<file path="config.mk">
export PLATFORM = ihp-sg13g2
export DESIGN_NAME = uart_rx
export DESIGN_NICKNAME = d
export VERILOG_FILES = /design/src/rtl/uart_rx.sv
export SDC_FILE = /design/constraint.sdc
export NUM_CORES = 1
export LEC_CHECK = 0
export BUFFER_PORTS_ARGS = -buffer_cell sg13g2_buf_2
export CAP_MARGIN = 5
export CORE_UTILIZATION = 25
export DETAILED_ROUTE_END_ITERATION = 10
export PLACE_DENSITY = 0.45
export SYNTH_ARGS = -nofsm -noshare
export SYNTH_HDL_FRONTEND = slang
export SYNTH_SLANG_ARGS = --single-unit
</file>
<file path="constraint.sdc">
create_clock -name clk -period 1.6 [get_ports clk]
set_input_delay 0.08 -clock clk [delete_from_list [all_inputs] [get_ports clk]]
set_output_delay 0.08 -clock clk [all_outputs]
set_load 0.01 [all_outputs]
</file>
<file path="src/rtl/uart_rx.sv">
// uart_rx: 8N1 UART receiver with 2-flop input synchronizer, mid-bit sampling and framing-error break handling
module uart_rx #(
  parameter int CLKS_PER_BIT = 16
) (
  input  logic       clk,
  input  logic       rst,
  input  logic       rx_pin,
  output logic [7:0] rx_byte,
  output logic       rx_done,
  output logic       rx_busy,
  output logic       frame_err
);
  localparam int CW = $clog2(CLKS_PER_BIT);
  localparam logic [CW-1:0] HALF_M1 = CW'(CLKS_PER_BIT / 2 - 1);
  localparam logic [CW-1:0] FULL_M1 = CW'(CLKS_PER_BIT - 1);
  typedef enum logic [2:0] {IDLE, START, DATA, STOP, BREAK} state_t;
  state_t state;
  logic [CW-1:0] cnt;
  logic [2:0] idx;
  logic [7:0] sh;
  logic rx_m, rx_s;
  assign rx_busy = state != IDLE;
  always_ff @(posedge clk) begin
    if (rst) begin
      rx_m      <= 1'b1;
      rx_s      <= 1'b1;
      state     <= IDLE;
      cnt       <= '0;
      idx       <= '0;
      sh        <= '0;
      rx_byte   <= '0;
      rx_done   <= 1'b0;
      frame_err <= 1'b0;
    end else begin
      rx_m      <= rx_pin;
      rx_s      <= rx_m;
      rx_done   <= 1'b0;
      frame_err <= 1'b0;
      case (state)
        IDLE: if (!rx_s) begin
          cnt   <= '0;
          state <= START;
        end
        // half a bit in, a high line means the falling edge was a glitch
        START: if (cnt == HALF_M1) begin
          cnt   <= '0;
          idx   <= '0;
          state <= rx_s ? IDLE : DATA;
        end else cnt <= cnt + 1'b1;
        DATA: if (cnt == FULL_M1) begin
          cnt     <= '0;
          sh[idx] <= rx_s;
          idx     <= idx + 1'b1;
          if (idx == 3'd7) state <= STOP;
        end else cnt <= cnt + 1'b1;
        STOP: if (cnt == FULL_M1) begin
          cnt <= '0;
          if (rx_s) begin
            rx_byte <= sh;
            rx_done <= 1'b1;
            state   <= IDLE;
          end else begin
            frame_err <= 1'b1;
            state     <= BREAK;
          end
        end else cnt <= cnt + 1'b1;
        // a low stop bit means a break; wait for the line to recover before hunting starts
        BREAK: if (rx_s) state <= IDLE;
        default: state <= IDLE;
      endcase
    end
  end
endmodule

</file>
==> results of run 1 <==
[area by class of cell]
cell class	count	area (um^2)	share of cell area, %
multi-input combinational	113	1223	37.05
inverter	6	32.66	0.9896
clock buffer	9	130.6	3.958
clock inverter	2	10.89	0.3299
sequential	30	1470	44.53
timing repair buffer	25	215.9	6.542
tie	30	217.7	6.597
[power by group through the flow]
stage	clock, uW	sequential (uW)	combinational [uW]
after floorplan	0	1030	30.4
after global routing	448	1020	48.5
after detailed placement	0	1030	40.1
final	392	1020	41.8
after CTS	408	1020	40.2
after global placement	0	1030	40.2
[cells in the mapped netlist]
cell type and n:
sg13g2_nand2_1 9, sg13g2_nand2b_1 5, sg13g2_nor2_1 12, sg13g2_or2_1 6
sg13g2_a22oi_1 3, sg13g2_a21oi_1 5, sg13g2_or4_1 1, sg13g2_nor4_1 6
sg13g2_buf_8 1, sg13g2_a221oi_1 1, sg13g2_nand4_1 3, sg13g2_nor4_2 1
sg13g2_and2_1 2, sg13g2_inv_1 6, sg13g2_xnor2_1 1, sg13g2_nand3_1 5
sg13g2_buf_2 3, sg13g2_mux2_1 18, sg13g2_buf_1 4, sg13g2_nor2b_1 18
sg13g2_and3_1 2, sg13g2_dfrbpq_1 30, sg13g2_mux2_2 1, sg13g2_o21ai_1 6
sg13g2_tiehi 1, sg13g2_buf_4 1, sg13g2_nor3_1 7, sg13g2_or3_1 1
[through the flow]
| stage | power, uW | cell area (um^2) | util (%) | cells |
|---|---|---|---|---|
| 6_report | 1452 | 3300 | 30.62 | 215 |
| 5_1_grt | 1514 | 3300 | 30.62 | 215 |
| 4_1_cts | 1466 | 3284 | 30.47 | 214 |
| 3_5_place_dp | 1069 | 3143 | 29.16 | 203 |
| 3_3_place_gp | 1069 | 3143 | 29.16 | 203 |
| 2_1_floorplan | 1059 | 3037 | - | 188 |
[worst register-to-register path, stage by stage, from the launching register on]
cell             delay, ns
sg13g2_dfrbpq_1       0.24
sg13g2_nand4_1        0.25
sg13g2_nor4_1         0.38
sg13g2_nand3_1        0.16
sg13g2_mux2_1         0.15
[cell families after synthesis]
kind of cell	synth area share [%]
xor gates and xnor gates	0.5135
AOI/OAI and AO/OA	5.195
DFF	51.99
muxes	12.26
buffers and inverters	4.493
and+or+nand+nor	25.29
other	0.2567
[registers in the layout, indices dropped and copies added, names as in the netlist]
| name | cells |
|---|---|
| sh | 8 |
| rx_m | 1 |
| rx_s | 1 |
| state | 3 |
| frame_err | 1 |
| rx_done | 1 |
| idx | 3 |
| cnt | 4 |
| rx_byte | 8 |
[metal layers]
metal | wire, um | vias up | global-route usage [%] | part of all wire [%]
Metal1 | - | 652 | - | -
Metal2 | 2331 | 500 | 9.049 | 52
Metal3 | 2103 | 16 | 5.443 | 47
Metal4 | 36 | 0 | 0 | 0.81
Metal5 | 0 | - | 0 | 0
[what timing repair did]
action	CTS	global route
endpoints found under the hold margin	0	1
setup endpoints to repair	0	0
hold buffers	0	1
resized for setup	0	0
[final timing paths]
kind | from | endpoint | slack [ns] | cells after the start
worst max-delay path | cnt[1] | sh[6] | 0.29 | 4
worst min-delay path | rst | state[2] | 0.18 | 3
worst max register to register | cnt[1] | sh[6] | 0.29 | 4
worst min register to register | rx_m | rx_s | 0.28 | 1
==> impl_metrics.prom, run 1 <==
# TYPE chip_impl_metric gauge
chip_impl_metric{name="p_comb_share",unit="%"} 2.9
chip_impl_metric{name="number_of_levels_the_h_tree_was_split_into",unit=""} 3
chip_impl_info{name="startpoint_type",value="register"} 1
chip_impl_metric{name="power.sequential.fraction",unit="%"} 70.1
chip_impl_metric{name="crit_buf_inv",unit=""} 0
chip_impl_metric{name="maxSlewHeadroom",unit="%"} 84.78
chip_impl_metric{name="fin_ws",unit="ns"} 0.2939
chip_impl_metric{name="synth-seq-cells",unit=""} 30
chip_impl_metric{name="dr.pass1.iters",unit=""} 4
chip_impl_metric{name="yosysWarningCount",unit=""} 1
chip_impl_metric{name="crit_required",unit="ns"} 1.70
chip_impl_metric{name="area_growth_syn_to_layout",unit="%"} 16.75
chip_impl_metric{name="grt_overflow_total",unit=""} 0
chip_impl_metric{name="core",unit="um^2"} 10780
chip_impl_metric{name="placed_wire_length_estimate",unit="um"} 3294
chip_impl_metric{name="final-setup-viol-count",unit=""} 0
chip_impl_metric{name="antenna_left",unit=""} 0
chip_impl_metric{name="synth.yosys.seq_area_share",unit="%"} 51.99
chip_impl_metric{name="rows",unit=""} 27
chip_impl_metric{name="timing.final.crit_period",unit="ns"} 1.306
chip_impl_metric{name="n_fill_cell",unit=""} 728
chip_impl_metric{name="post-place-ws",unit="ns"} 0.2761
chip_impl_metric{name="clkSinkCount",unit=""} 30
chip_impl_metric{name="insertedDiodeCount",unit=""} 0
chip_impl_metric{name="cts_post_setup_buffers_inserted",unit=""} 0
chip_impl_metric{name="p_int",unit="uW"} 1237
chip_impl_metric{name="max-clock-path-buffers",unit=""} 2
chip_impl_metric{name="routabilityCongestion",unit=""} 0.4513
chip_impl_info{name="cp-end-kind",value="register"} 1
chip_impl_metric{name="layout_cell_share_with_drive_strength_beyond_1",unit="%"} 11.63
chip_impl_metric{name="tapcell.inserted",unit=""} 0
chip_impl_metric{name="vias",unit=""} 1168
chip_impl_info{name="cts_root_buffer",value="sg13g2_buf_4"} 1
chip_impl_metric{name="postSynthCellCount",unit=""} 159
chip_impl_metric{name="min_period_over_period",unit="%"} 81.63
chip_impl_metric{name="tritoncts.num_buffers",unit=""} 9
chip_impl_metric{name="yosysTopAreaCellShare",unit="%"} 51.99
chip_impl_metric{name="avgViaCountPerCell",unit=""} 5.433
chip_impl_metric{name="switching_share",unit="%"} 14.78
chip_impl_metric{name="drc",unit=""} 0
chip_impl_metric{name="grt_pass1_vias",unit=""} 1216
chip_impl_metric{name="switchingPower",unit="uW"} 214.6
chip_impl_metric{name="synth_cell_types",unit=""} 28
chip_impl_metric{name="critical_path.max_stage_delay",unit="ns"} 0.38
chip_impl_metric{name="wire_per_inst",unit="um"} 20.80
chip_impl_info{name="post_synth_main_area_contributors",value="sg13g2_dfrbpq_1 (52%), sg13g2_mux2_1 (12%), sg13g2_nor2b_1 (5.8%), sg13g2_nor2_1 (3.1%), sg13g2_nand2_1 (2.3%)"} 1
chip_impl_metric{name="pin_count_of_the_biggest_net_entering_global_routing",unit=""} 9
chip_impl_metric{name="floorplan.initialDensity",unit="%"} 26.23
chip_impl_metric{name="vert_die_dim",unit="um"} 141.3
chip_impl_metric{name="vdd_ir_drop_max",unit="V"} 0.003053
chip_impl_metric{name="clock-skew-final",unit="ns"} 0.002983
chip_impl_info{name="synth_top_cell_by_area",value="sg13g2_dfrbpq_1"} 1
chip_impl_metric{name="routed_wirelength",unit="um"} 4471
chip_impl_metric{name="clock_transition_at_path_regs",unit="ns"} 0.04
chip_impl_metric{name="synth_area",unit="um^2"} 2827
chip_impl_metric{name="antenna_violations_before_repair",unit=""} 0
chip_impl_metric{name="chipWidth",unit="um"} 141.3
chip_impl_metric{name="drt_first_iter_violations",unit=""} 45
chip_impl_metric{name="post_synth.cell_area_avg",unit="um^2"} 17.78
chip_impl_info{name="min-delay-path-class",value="in -> reg"} 1
chip_impl_metric{name="power_density",unit="nW/um^2"} 439.9
chip_impl_info{name="critical_path.cell_chain",value="nand4_1, nor4_1, nand3_1, mux2_1"} 1
chip_impl_metric{name="clock_power_share",unit="%"} 27.0
chip_impl_metric{name="finish.net_count",unit=""} 218
chip_impl_metric{name="fmax",unit="MHz"} 765.7
chip_impl_metric{name="drv_fanout",unit=""} 0
chip_impl_info{name="grt_setup_unrepaired",value="no"} 1
chip_impl_metric{name="worst_skew_pair.late_latency",unit="ns"} 0.22
chip_impl_metric{name="io_pins",unit=""} 14
chip_impl_metric{name="final_max_slew_viols",unit=""} 0
chip_impl_metric{name="grt_use_total",unit="%"} 3.518
chip_impl_info{name="critical_path.top_delay_family",value="simple AND/OR/NAND/NOR gates"} 1
chip_impl_metric{name="worstMarginPinSlew",unit="ns"} 0.3815
chip_impl_info{name="clock_tree_from_tritoncts",value="built"} 1
chip_impl_metric{name="setup_tns",unit="ns"} 0
chip_impl_metric{name="fin_worst_hold_slack",unit="ns"} 0.1751
chip_impl_metric{name="power.leakage",unit="uW"} 0.4748
chip_impl_metric{name="dieArea",unit="um^2"} 19980
chip_impl_info{name="run_status",value="finished, final reports clean"} 1
chip_impl_metric{name="max_cap_viol_count",unit=""} 0
chip_impl_info{name="worst_path_max_delay_cell",value="sg13g2_nor4_1"} 1
chip_impl_metric{name="path_max_fanout",unit=""} 7
chip_impl_metric{name="grt_first_pass_wirelength",unit="um"} 7358
chip_impl_info{name="worst-setup-path-type",value="reg -> reg"} 1
chip_impl_metric{name="report.final.hold_viol_count",unit=""} 0
chip_impl_metric{name="crit_arrival",unit="ns"} 1.41
chip_impl_metric{name="io_buffers",unit=""} 13
chip_impl_info{name="final_cell_mix",value="sg13g2_dfrbpq_1 (30), sg13g2_tiehi (30), sg13g2_mux2_1 (18), sg13g2_nor2b_1 (18), sg13g2_buf_2 (14)"} 1
No activity file was read; power rests on OpenSTA's default activity.
==> run 2, diff against run 1 <==
--- a/config.mk
+++ b/config.mk
@@ -9,7 +9,7 @@
 export CAP_MARGIN = 5
 export CORE_UTILIZATION = 25
 export DETAILED_ROUTE_END_ITERATION = 10
-export PLACE_DENSITY = 0.45
+export PLACE_DENSITY = 0.47
 export SYNTH_ARGS = -nofsm -noshare
 export SYNTH_HDL_FRONTEND = slang
 export SYNTH_SLANG_ARGS = --single-unit
==> constraint.sdc (replaced) <==
create_clock -name clk -period 1.08 [get_ports clk]
set_input_delay 0.054 -clock clk [delete_from_list [all_inputs] [get_ports clk]]
set_output_delay 0.054 -clock clk [all_outputs]
set_load 0.01 [all_outputs]
==> impl_metrics.prom, run 2 (synthesis results as in run 1) <==
# TYPE chip_impl_metric gauge
chip_impl_info{name="final_common_cell",value="sg13g2_tiehi"} 1
chip_impl_metric{name="vdd_ir_drop_max",unit="V"} 0.003922
chip_impl_metric{name="core",unit="um^2"} 10780
chip_impl_metric{name="worst_skew_pair.late_latency",unit="ns"} 0.23
chip_impl_metric{name="report.final.hold_viol_count",unit=""} 0
chip_impl_metric{name="grt_use_total",unit="%"} 3.518
chip_impl_metric{name="antenna_left",unit=""} 0
chip_impl_metric{name="max_cap_viol_count",unit=""} 0
chip_impl_metric{name="io_buffers",unit=""} 13
chip_impl_metric{name="maxSlewHeadroom",unit="%"} 88.67
chip_impl_metric{name="max-clock-path-buffers",unit=""} 2
chip_impl_metric{name="min_period_over_period",unit="%"} 97.44
chip_impl_metric{name="chipWidth",unit="um"} 141.3
chip_impl_metric{name="clock-skew-final",unit="ns"} 0.01105
chip_impl_metric{name="crit_buf_inv",unit=""} 2
chip_impl_metric{name="dieArea",unit="um^2"} 19980
chip_impl_info{name="run_status",value="finished, final reports clean"} 1
chip_impl_info{name="worst_path_max_delay_cell",value="sg13g2_dfrbpq_2"} 1
chip_impl_metric{name="routed_wirelength",unit="um"} 4447
chip_impl_metric{name="crit_required",unit="ns"} 1.18
chip_impl_metric{name="power.leakage",unit="uW"} 0.4632
chip_impl_metric{name="fin_worst_hold_slack",unit="ns"} 0.1040
chip_impl_metric{name="post-place-ws",unit="ns"} -0.01047
chip_impl_metric{name="power_density",unit="nW/um^2"} 639.1
chip_impl_metric{name="power.sequential.fraction",unit="%"} 67.5
chip_impl_metric{name="finish.net_count",unit=""} 232
chip_impl_metric{name="layout_cell_share_with_drive_strength_beyond_1",unit="%"} 14.10
chip_impl_info{name="startpoint_type",value="register"} 1
chip_impl_metric{name="area_growth_syn_to_layout",unit="%"} 23.49
chip_impl_metric{name="avgViaCountPerCell",unit=""} 5.004
chip_impl_metric{name="clkSinkCount",unit=""} 30
chip_impl_metric{name="drv_fanout",unit=""} 0
chip_impl_metric{name="clock_transition_at_path_regs",unit="ns"} 0.05
chip_impl_info{name="worst-setup-path-type",value="reg -> reg"} 1
chip_impl_info{name="clock_tree_from_tritoncts",value="built"} 1
chip_impl_metric{name="switchingPower",unit="uW"} 342.9
chip_impl_metric{name="insertedDiodeCount",unit=""} 0
chip_impl_metric{name="antenna_violations_before_repair",unit=""} 0
chip_impl_metric{name="n_fill_cell",unit=""} 738
chip_impl_metric{name="final_max_slew_viols",unit=""} 0
chip_impl_metric{name="grt_pass1_vias",unit=""} 1239
chip_impl_metric{name="dr.pass1.iters",unit=""} 3
chip_impl_metric{name="io_pins",unit=""} 14
chip_impl_info{name="cp-end-kind",value="register"} 1
chip_impl_metric{name="fmax",unit="MHz"} 950.3
chip_impl_metric{name="vias",unit=""} 1171
chip_impl_metric{name="post-layout-total-power",unit="uW"} 2231
chip_impl_metric{name="rows",unit=""} 27
chip_impl_metric{name="floorplan.initialDensity",unit="%"} 26.23
chip_impl_metric{name="critical_path.max_stage_delay",unit="ns"} 0.18
chip_impl_info{name="cts_root_buffer",value="sg13g2_buf_4"} 1
chip_impl_info{name="biggestRegsByFlops",value="rx_byte (8), sh (8), cnt (4)"} 1
chip_impl_metric{name="path_max_fanout",unit=""} 8
chip_impl_metric{name="worstMarginPinSlew",unit="ns"} 0.2841
chip_impl_metric{name="p_comb_share",unit="%"} 3.1
chip_impl_metric{name="final-setup-viol-count",unit=""} 0
chip_impl_metric{name="routabilityCongestion",unit=""} 0.4505
chip_impl_metric{name="fin_ws",unit="ns"} 0.02767
chip_impl_metric{name="timing.final.crit_period",unit="ns"} 1.052
chip_impl_metric{name="final-instance-count-excl-fill",unit=""} 234
chip_impl_metric{name="grt_overflow_total",unit=""} 0
chip_impl_metric{name="number_of_levels_the_h_tree_was_split_into",unit=""} 3
chip_impl_metric{name="pin_count_of_the_biggest_net_entering_global_routing",unit=""} 9
chip_impl_metric{name="clock_power_share",unit="%"} 29.4
chip_impl_metric{name="switching_share",unit="%"} 15.37
chip_impl_metric{name="tapcell.inserted",unit=""} 0
chip_impl_metric{name="drt_first_iter_violations",unit=""} 65
chip_impl_metric{name="wire_per_inst",unit="um"} 19.00
chip_impl_metric{name="tritoncts.num_buffers",unit=""} 9
chip_impl_metric{name="placed_cell_count",unit=""} 214
chip_impl_metric{name="p_int",unit="uW"} 1888
chip_impl_metric{name="placed_wire_length_estimate",unit="um"} 3296
chip_impl_metric{name="grt_first_pass_wirelength",unit="um"} 7516
chip_impl_metric{name="crit_arrival",unit="ns"} 1.15
chip_impl_info{name="grt_setup_unrepaired",value="yes"} 1
chip_impl_info{name="critical_path.top_delay_family",value="simple AND/OR/NAND/NOR gates"} 1
chip_impl_info{name="critical_path.cell_chain",value="nand4_1, buf_4, nor4_2, buf_8, mux2_1, nor2b_1"} 1
chip_impl_metric{name="vert_die_dim",unit="um"} 141.3
chip_impl_metric{name="drc",unit=""} 0
chip_impl_info{name="min-delay-path-class",value="in -> reg"} 1
chip_impl_info{name="final_cell_mix",value="sg13g2_tiehi (30), sg13g2_dfrbpq_1 (29), sg13g2_buf_1 (26), sg13g2_mux2_1 (18), sg13g2_nor2b_1 (18)"} 1
[run 2: final cells by class]
| cell class | count | area [um^2] | share of cell area (%) |
|---|---|---|---|
| sequential | 30 | 1471 | 42.15 |
| multi-input combinational | 113 | 1248 | 35.76 |
| timing repair buffer | 39 | 342.9 | 9.823 |
| tie | 30 | 217.7 | 6.237 |
| clock buffer | 14 | 166.9 | 4.782 |
| inverter | 6 | 32.66 | 0.9355 |
| clock inverter | 2 | 10.89 | 0.3118 |
[run 2: worst register-to-register path, delay by kind of cell, from the launching register on]
kind          cells  stage delay, ns
buf+inv           2            0.24
flops             1            0.18
mux               1            0.16
simple gates      3            0.35
[run 2: path summary, 6_finish.rpt]
| path | start | endpoint | slack (ns) | cells past startpoint |
|---|---|---|---|---|
| setup / recovery | cnt[0] | rx_byte[0] | 0.03 | 6 |
| hold / removal | rst | idx[2] | 0.10 | 3 |
| setup reg to reg | cnt[0] | rx_byte[0] | 0.03 | 6 |
| hold reg to reg | rx_m | rx_s | 0.28 | 1 |
[run 2: metrics by stage]
| step | instance area [um^2] | utilization (%) | TNS (ns) |
|---|---|---|---|
| floorplan | 3039 | - | -1.101 |
| global placement | 3248 | 30.13 | -0.02856 |
| detailed placement | 3248 | 30.13 | -0.01207 |
| CTS | 3456 | 32.07 | -0.007345 |
| global route | 3491 | 32.39 | -0.3647 |
| finish | 3491 | 32.39 | 0 |
[run 2: timing repair]
item / in CTS / in global routing
hold buffers: 1 / 0
endpoints found under the hold margin: 1 / 0
setup endpoints to repair: 4 / 19
setup buffers: 1 / 2
pin swaps: 1 / 5
resized for setup: 1 / 4
[run 2: layer usage]
metal | vias up | track usage [%] | part of all wire (%) | wire (um)
Metal1 | 688 | - | - | -
Metal4 | 0 | 0 | 0.70 | 31
Metal5 | - | 0 | 0 | 0
Metal3 | 4 | 5.675 | 43 | 1927
Metal2 | 479 | 8.745 | 56 | 2488
[run 2: power by group through the flow]
stage,registers [uW],logic [uW],clock network (uW)
floorplan,1520,45.0,0
global placement,1520,67.5,0
detailed placement,1520,66.4,0
CTS,1500,68.8,686
global route,1500,80.9,742
finish,1510,69.0,657
==> run 3, diff against run 2 <==
--- a/config.mk
+++ b/config.mk
@@ -7,9 +7,9 @@
 export LEC_CHECK = 0
 export BUFFER_PORTS_ARGS = -buffer_cell sg13g2_buf_2
 export CAP_MARGIN = 5
-export CORE_UTILIZATION = 25
+export CORE_UTILIZATION = 52
 export DETAILED_ROUTE_END_ITERATION = 10
-export PLACE_DENSITY = 0.47
+export PLACE_DENSITY = 0.81
 export SYNTH_ARGS = -nofsm -noshare
 export SYNTH_HDL_FRONTEND = slang
 export SYNTH_SLANG_ARGS = --single-unit
==> impl_metrics.prom, run 3 (synthesis results as in run 1) <==
# TYPE chip_impl_metric gauge
chip_impl_metric{name="core",unit="um^2"} 5274
chip_impl_metric{name="antenna_violations_before_repair",unit=""} 0
chip_impl_info{name="grt_setup_unrepaired",value="yes"} 1
chip_impl_info{name="worstReg2RegEnd",value="sh[7]"} 1
chip_impl_metric{name="drc",unit=""} 0
chip_impl_metric{name="crit_cells",unit=""} 5
chip_impl_metric{name="grt_use_total",unit="%"} 5.733
chip_impl_metric{name="switching_share",unit="%"} 14.97
chip_impl_metric{name="tritoncts.num_buffers",unit=""} 9
chip_impl_metric{name="floorplan.initialDensity",unit="%"} 53.59
chip_impl_metric{name="tapcell.inserted",unit=""} 0
chip_impl_metric{name="vias",unit=""} 1257
chip_impl_metric{name="wire_per_inst",unit="um"} 19.19
chip_impl_info{name="clock_tree_from_tritoncts",value="built"} 1
chip_impl_metric{name="crit_buf_inv",unit=""} 1
chip_impl_metric{name="grt_first_pass_wirelength",unit="um"} 7552
chip_impl_metric{name="grt_pass1_vias",unit=""} 1270
chip_impl_metric{name="avgViaCountPerCell",unit=""} 5.395
chip_impl_metric{name="dieArea",unit="um^2"} 11820
chip_impl_info{name="worst_path_max_delay_cell",value="sg13g2_or4_1"} 1
chip_impl_metric{name="fmax",unit="MHz"} 934.5
chip_impl_metric{name="post-place-ws",unit="ns"} -0.004834
chip_impl_metric{name="drt_first_iter_violations",unit=""} 79
chip_impl_metric{name="maxSlewHeadroom",unit="%"} 89.12
chip_impl_metric{name="setup_tns",unit="ns"} 0
chip_impl_metric{name="power.leakage",unit="uW"} 0.1294
chip_impl_info{name="critical_path.top_delay_family",value="simple AND/OR/NAND/NOR gates"} 1
chip_impl_metric{name="worst_skew_pair.late_latency",unit="ns"} 0.22
chip_impl_metric{name="clkSinkCount",unit=""} 30
chip_impl_metric{name="worstMarginPinSlew",unit="ns"} 0.2727
chip_impl_info{name="biggestRegsByFlops",value="rx_byte (8), sh (8), cnt (4)"} 1
chip_impl_metric{name="clock_transition_at_path_regs",unit="ns"} 0.04
chip_impl_metric{name="report.final.hold_viol_count",unit=""} 0
chip_impl_metric{name="fin_ws",unit="ns"} 0.009927
chip_impl_metric{name="vert_die_dim",unit="um"} 108.7
chip_impl_metric{name="antenna_left",unit=""} 0
chip_impl_metric{name="routed_wirelength",unit="um"} 4471
chip_impl_metric{name="r2r_setup_slk",unit="ns"} 0.01
chip_impl_metric{name="crit_required",unit="ns"} 1.18
chip_impl_metric{name="critical_path.max_stage_delay",unit="ns"} 0.25
chip_impl_metric{name="number_of_levels_the_h_tree_was_split_into",unit=""} 3
chip_impl_info{name="startpoint_type",value="register"} 1
chip_impl_metric{name="routabilityCongestion",unit=""} 0.4641
chip_impl_metric{name="switchingPower",unit="uW"} 332.8
chip_impl_metric{name="crit_arrival",unit="ns"} 1.17
chip_impl_metric{name="io_buffers",unit=""} 13
chip_impl_metric{name="finish.net_count",unit=""} 231
chip_impl_metric{name="insertedDiodeCount",unit=""} 0
chip_impl_metric{name="clock-skew-final",unit="ns"} 0.008392
chip_impl_metric{name="n_fill_cell",unit=""} 257
chip_impl_metric{name="p_int",unit="uW"} 1890
chip_impl_info{name="worst_setup_path_endpoint",value="sh[7]"} 1
chip_impl_info{name="critical_path.cell_chain",value="nand4_1, buf_2, or4_1, nor3_2, mux2_1"} 1
chip_impl_info{name="r2r_start",value="cnt[3]"} 1
chip_impl_metric{name="min_period_over_period",unit="%"} 99.08
chip_impl_metric{name="drv_fanout",unit=""} 0
chip_impl_metric{name="pin_count_of_the_biggest_net_entering_global_routing",unit=""} 9
chip_impl_metric{name="timing.final.crit_period",unit="ns"} 1.070
chip_impl_metric{name="clock_power_share",unit="%"} 29.0
chip_impl_metric{name="final-setup-viol-count",unit=""} 0
chip_impl_metric{name="final_max_slew_viols",unit=""} 0
chip_impl_metric{name="dr.pass1.iters",unit=""} 4
chip_impl_metric{name="grt_overflow_total",unit=""} 0
chip_impl_metric{name="io_pins",unit=""} 14
chip_impl_metric{name="max_cap_viol_count",unit=""} 0
chip_impl_metric{name="vdd_ir_drop_max",unit="V"} 0.003483
chip_impl_info{name="final_common_cell",value="sg13g2_tiehi"} 1
chip_impl_metric{name="power_density",unit="nW/um^2"} 636.3
chip_impl_info{name="cts_root_buffer",value="sg13g2_buf_4"} 1
chip_impl_metric{name="power.sequential.fraction",unit="%"} 67.8
chip_impl_metric{name="reg2reg_depth",unit=""} 5
chip_impl_metric{name="p_comb_share",unit="%"} 3.2
chip_impl_info{name="final_cell_mix",value="sg13g2_tiehi (30), sg13g2_dfrbpq_1 (28), sg13g2_buf_1 (24), sg13g2_mux2_1 (18), sg13g2_nor2b_1 (18)"} 1
chip_impl_metric{name="placed_wire_length_estimate",unit="um"} 3357
chip_impl_metric{name="rows",unit=""} 19
chip_impl_metric{name="path_max_fanout",unit=""} 4
chip_impl_info{name="worst-setup-path-type",value="reg -> reg"} 1
chip_impl_info{name="run_status",value="finished, final reports clean"} 1
chip_impl_metric{name="area_growth_syn_to_layout",unit="%"} 23.56
chip_impl_info{name="min-delay-path-class",value="reg -> reg"} 1
chip_impl_info{name="cp-end-kind",value="register"} 1
chip_impl_metric{name="chipWidth",unit="um"} 108.7
chip_impl_info{name="critical_path_source",value="cnt[3]"} 1
chip_impl_metric{name="max-clock-path-buffers",unit=""} 2
chip_impl_metric{name="layout_cell_share_with_drive_strength_beyond_1",unit="%"} 14.59
run 3: through the flow:
stage / instances / hold WS, ns / utilization, % / total power, uW / cell area (um^2)
3_5_place_dp: 213 / 0.2137 / 61.27 / 1587 / 3231
2_1_floorplan: 188 / 0.1592 / - / 1569 / 3039
6_report: 233 / 0.2879 / 66.22 / 2222 / 3493
5_1_grt: 233 / 0.2994 / 66.22 / 2310 / 3493
4_1_cts: 231 / 0.2927 / 65.53 / 2242 / 3456
3_3_place_gp: 213 / 0.2112 / 61.27 / 1584 / 3231
run 3: timing repair:
item                                    CTS  global route
endpoints found under the setup margin    3            19
pin swaps                                 1             3
hold buffers                              2             0
gates resized for setup                   2             6
setup buffers                             0             2
hold endpoints to repair                  4             0
run 3: worst min-delay path by stage:
| stage | slack [ns] | cells after the start | start | end |
|---|---|---|---|---|
| detailed placement | 0.21 | 2 | rst | rx_byte[1] |
| global route | 0.30 | 1 | rx_m | rx_s |
| floorplan | 0.16 | 1 | rx_pin | rx_m |
| CTS | 0.29 | 1 | rx_m | rx_s |
| global placement | 0.21 | 2 | rst | rx_byte[1] |
| finish | 0.29 | 1 | rx_m | rx_s |
run 3: routing by layer:
layer   up-vias  track usage [%]  wire (um)
Metal1      689                -          -
Metal2      538            17.10       2675
Metal3       30            7.220       1685
Metal4        0                0        110
Metal5        -                0          0
run 3: power groups by stage:
stage                     Combinational (uW)  Sequential (uW)  Clock [uW]
after floorplan                         45.0             1520           0
after global placement                  61.3             1520           0
after detailed placement                63.7             1520           0
after CTS                               68.3             1510         668
after global routing                    81.3             1500         724
final                                   72.0             1510         644
run 3: cell type report:
| class | instances | area (um^2) | share of cell area (%) |
|---|---|---|---|
| flip-flops and latches | 30 | 1473 | 42.18 |
| multi-input cells | 113 | 1252 | 35.84 |
| repair buffers | 38 | 339.3 | 9.714 |
| tie cells | 30 | 217.7 | 6.234 |
| clock buffers | 14 | 166.9 | 4.779 |
| inverters | 6 | 32.66 | 0.9351 |
| clock inverters | 2 | 10.89 | 0.3117 |
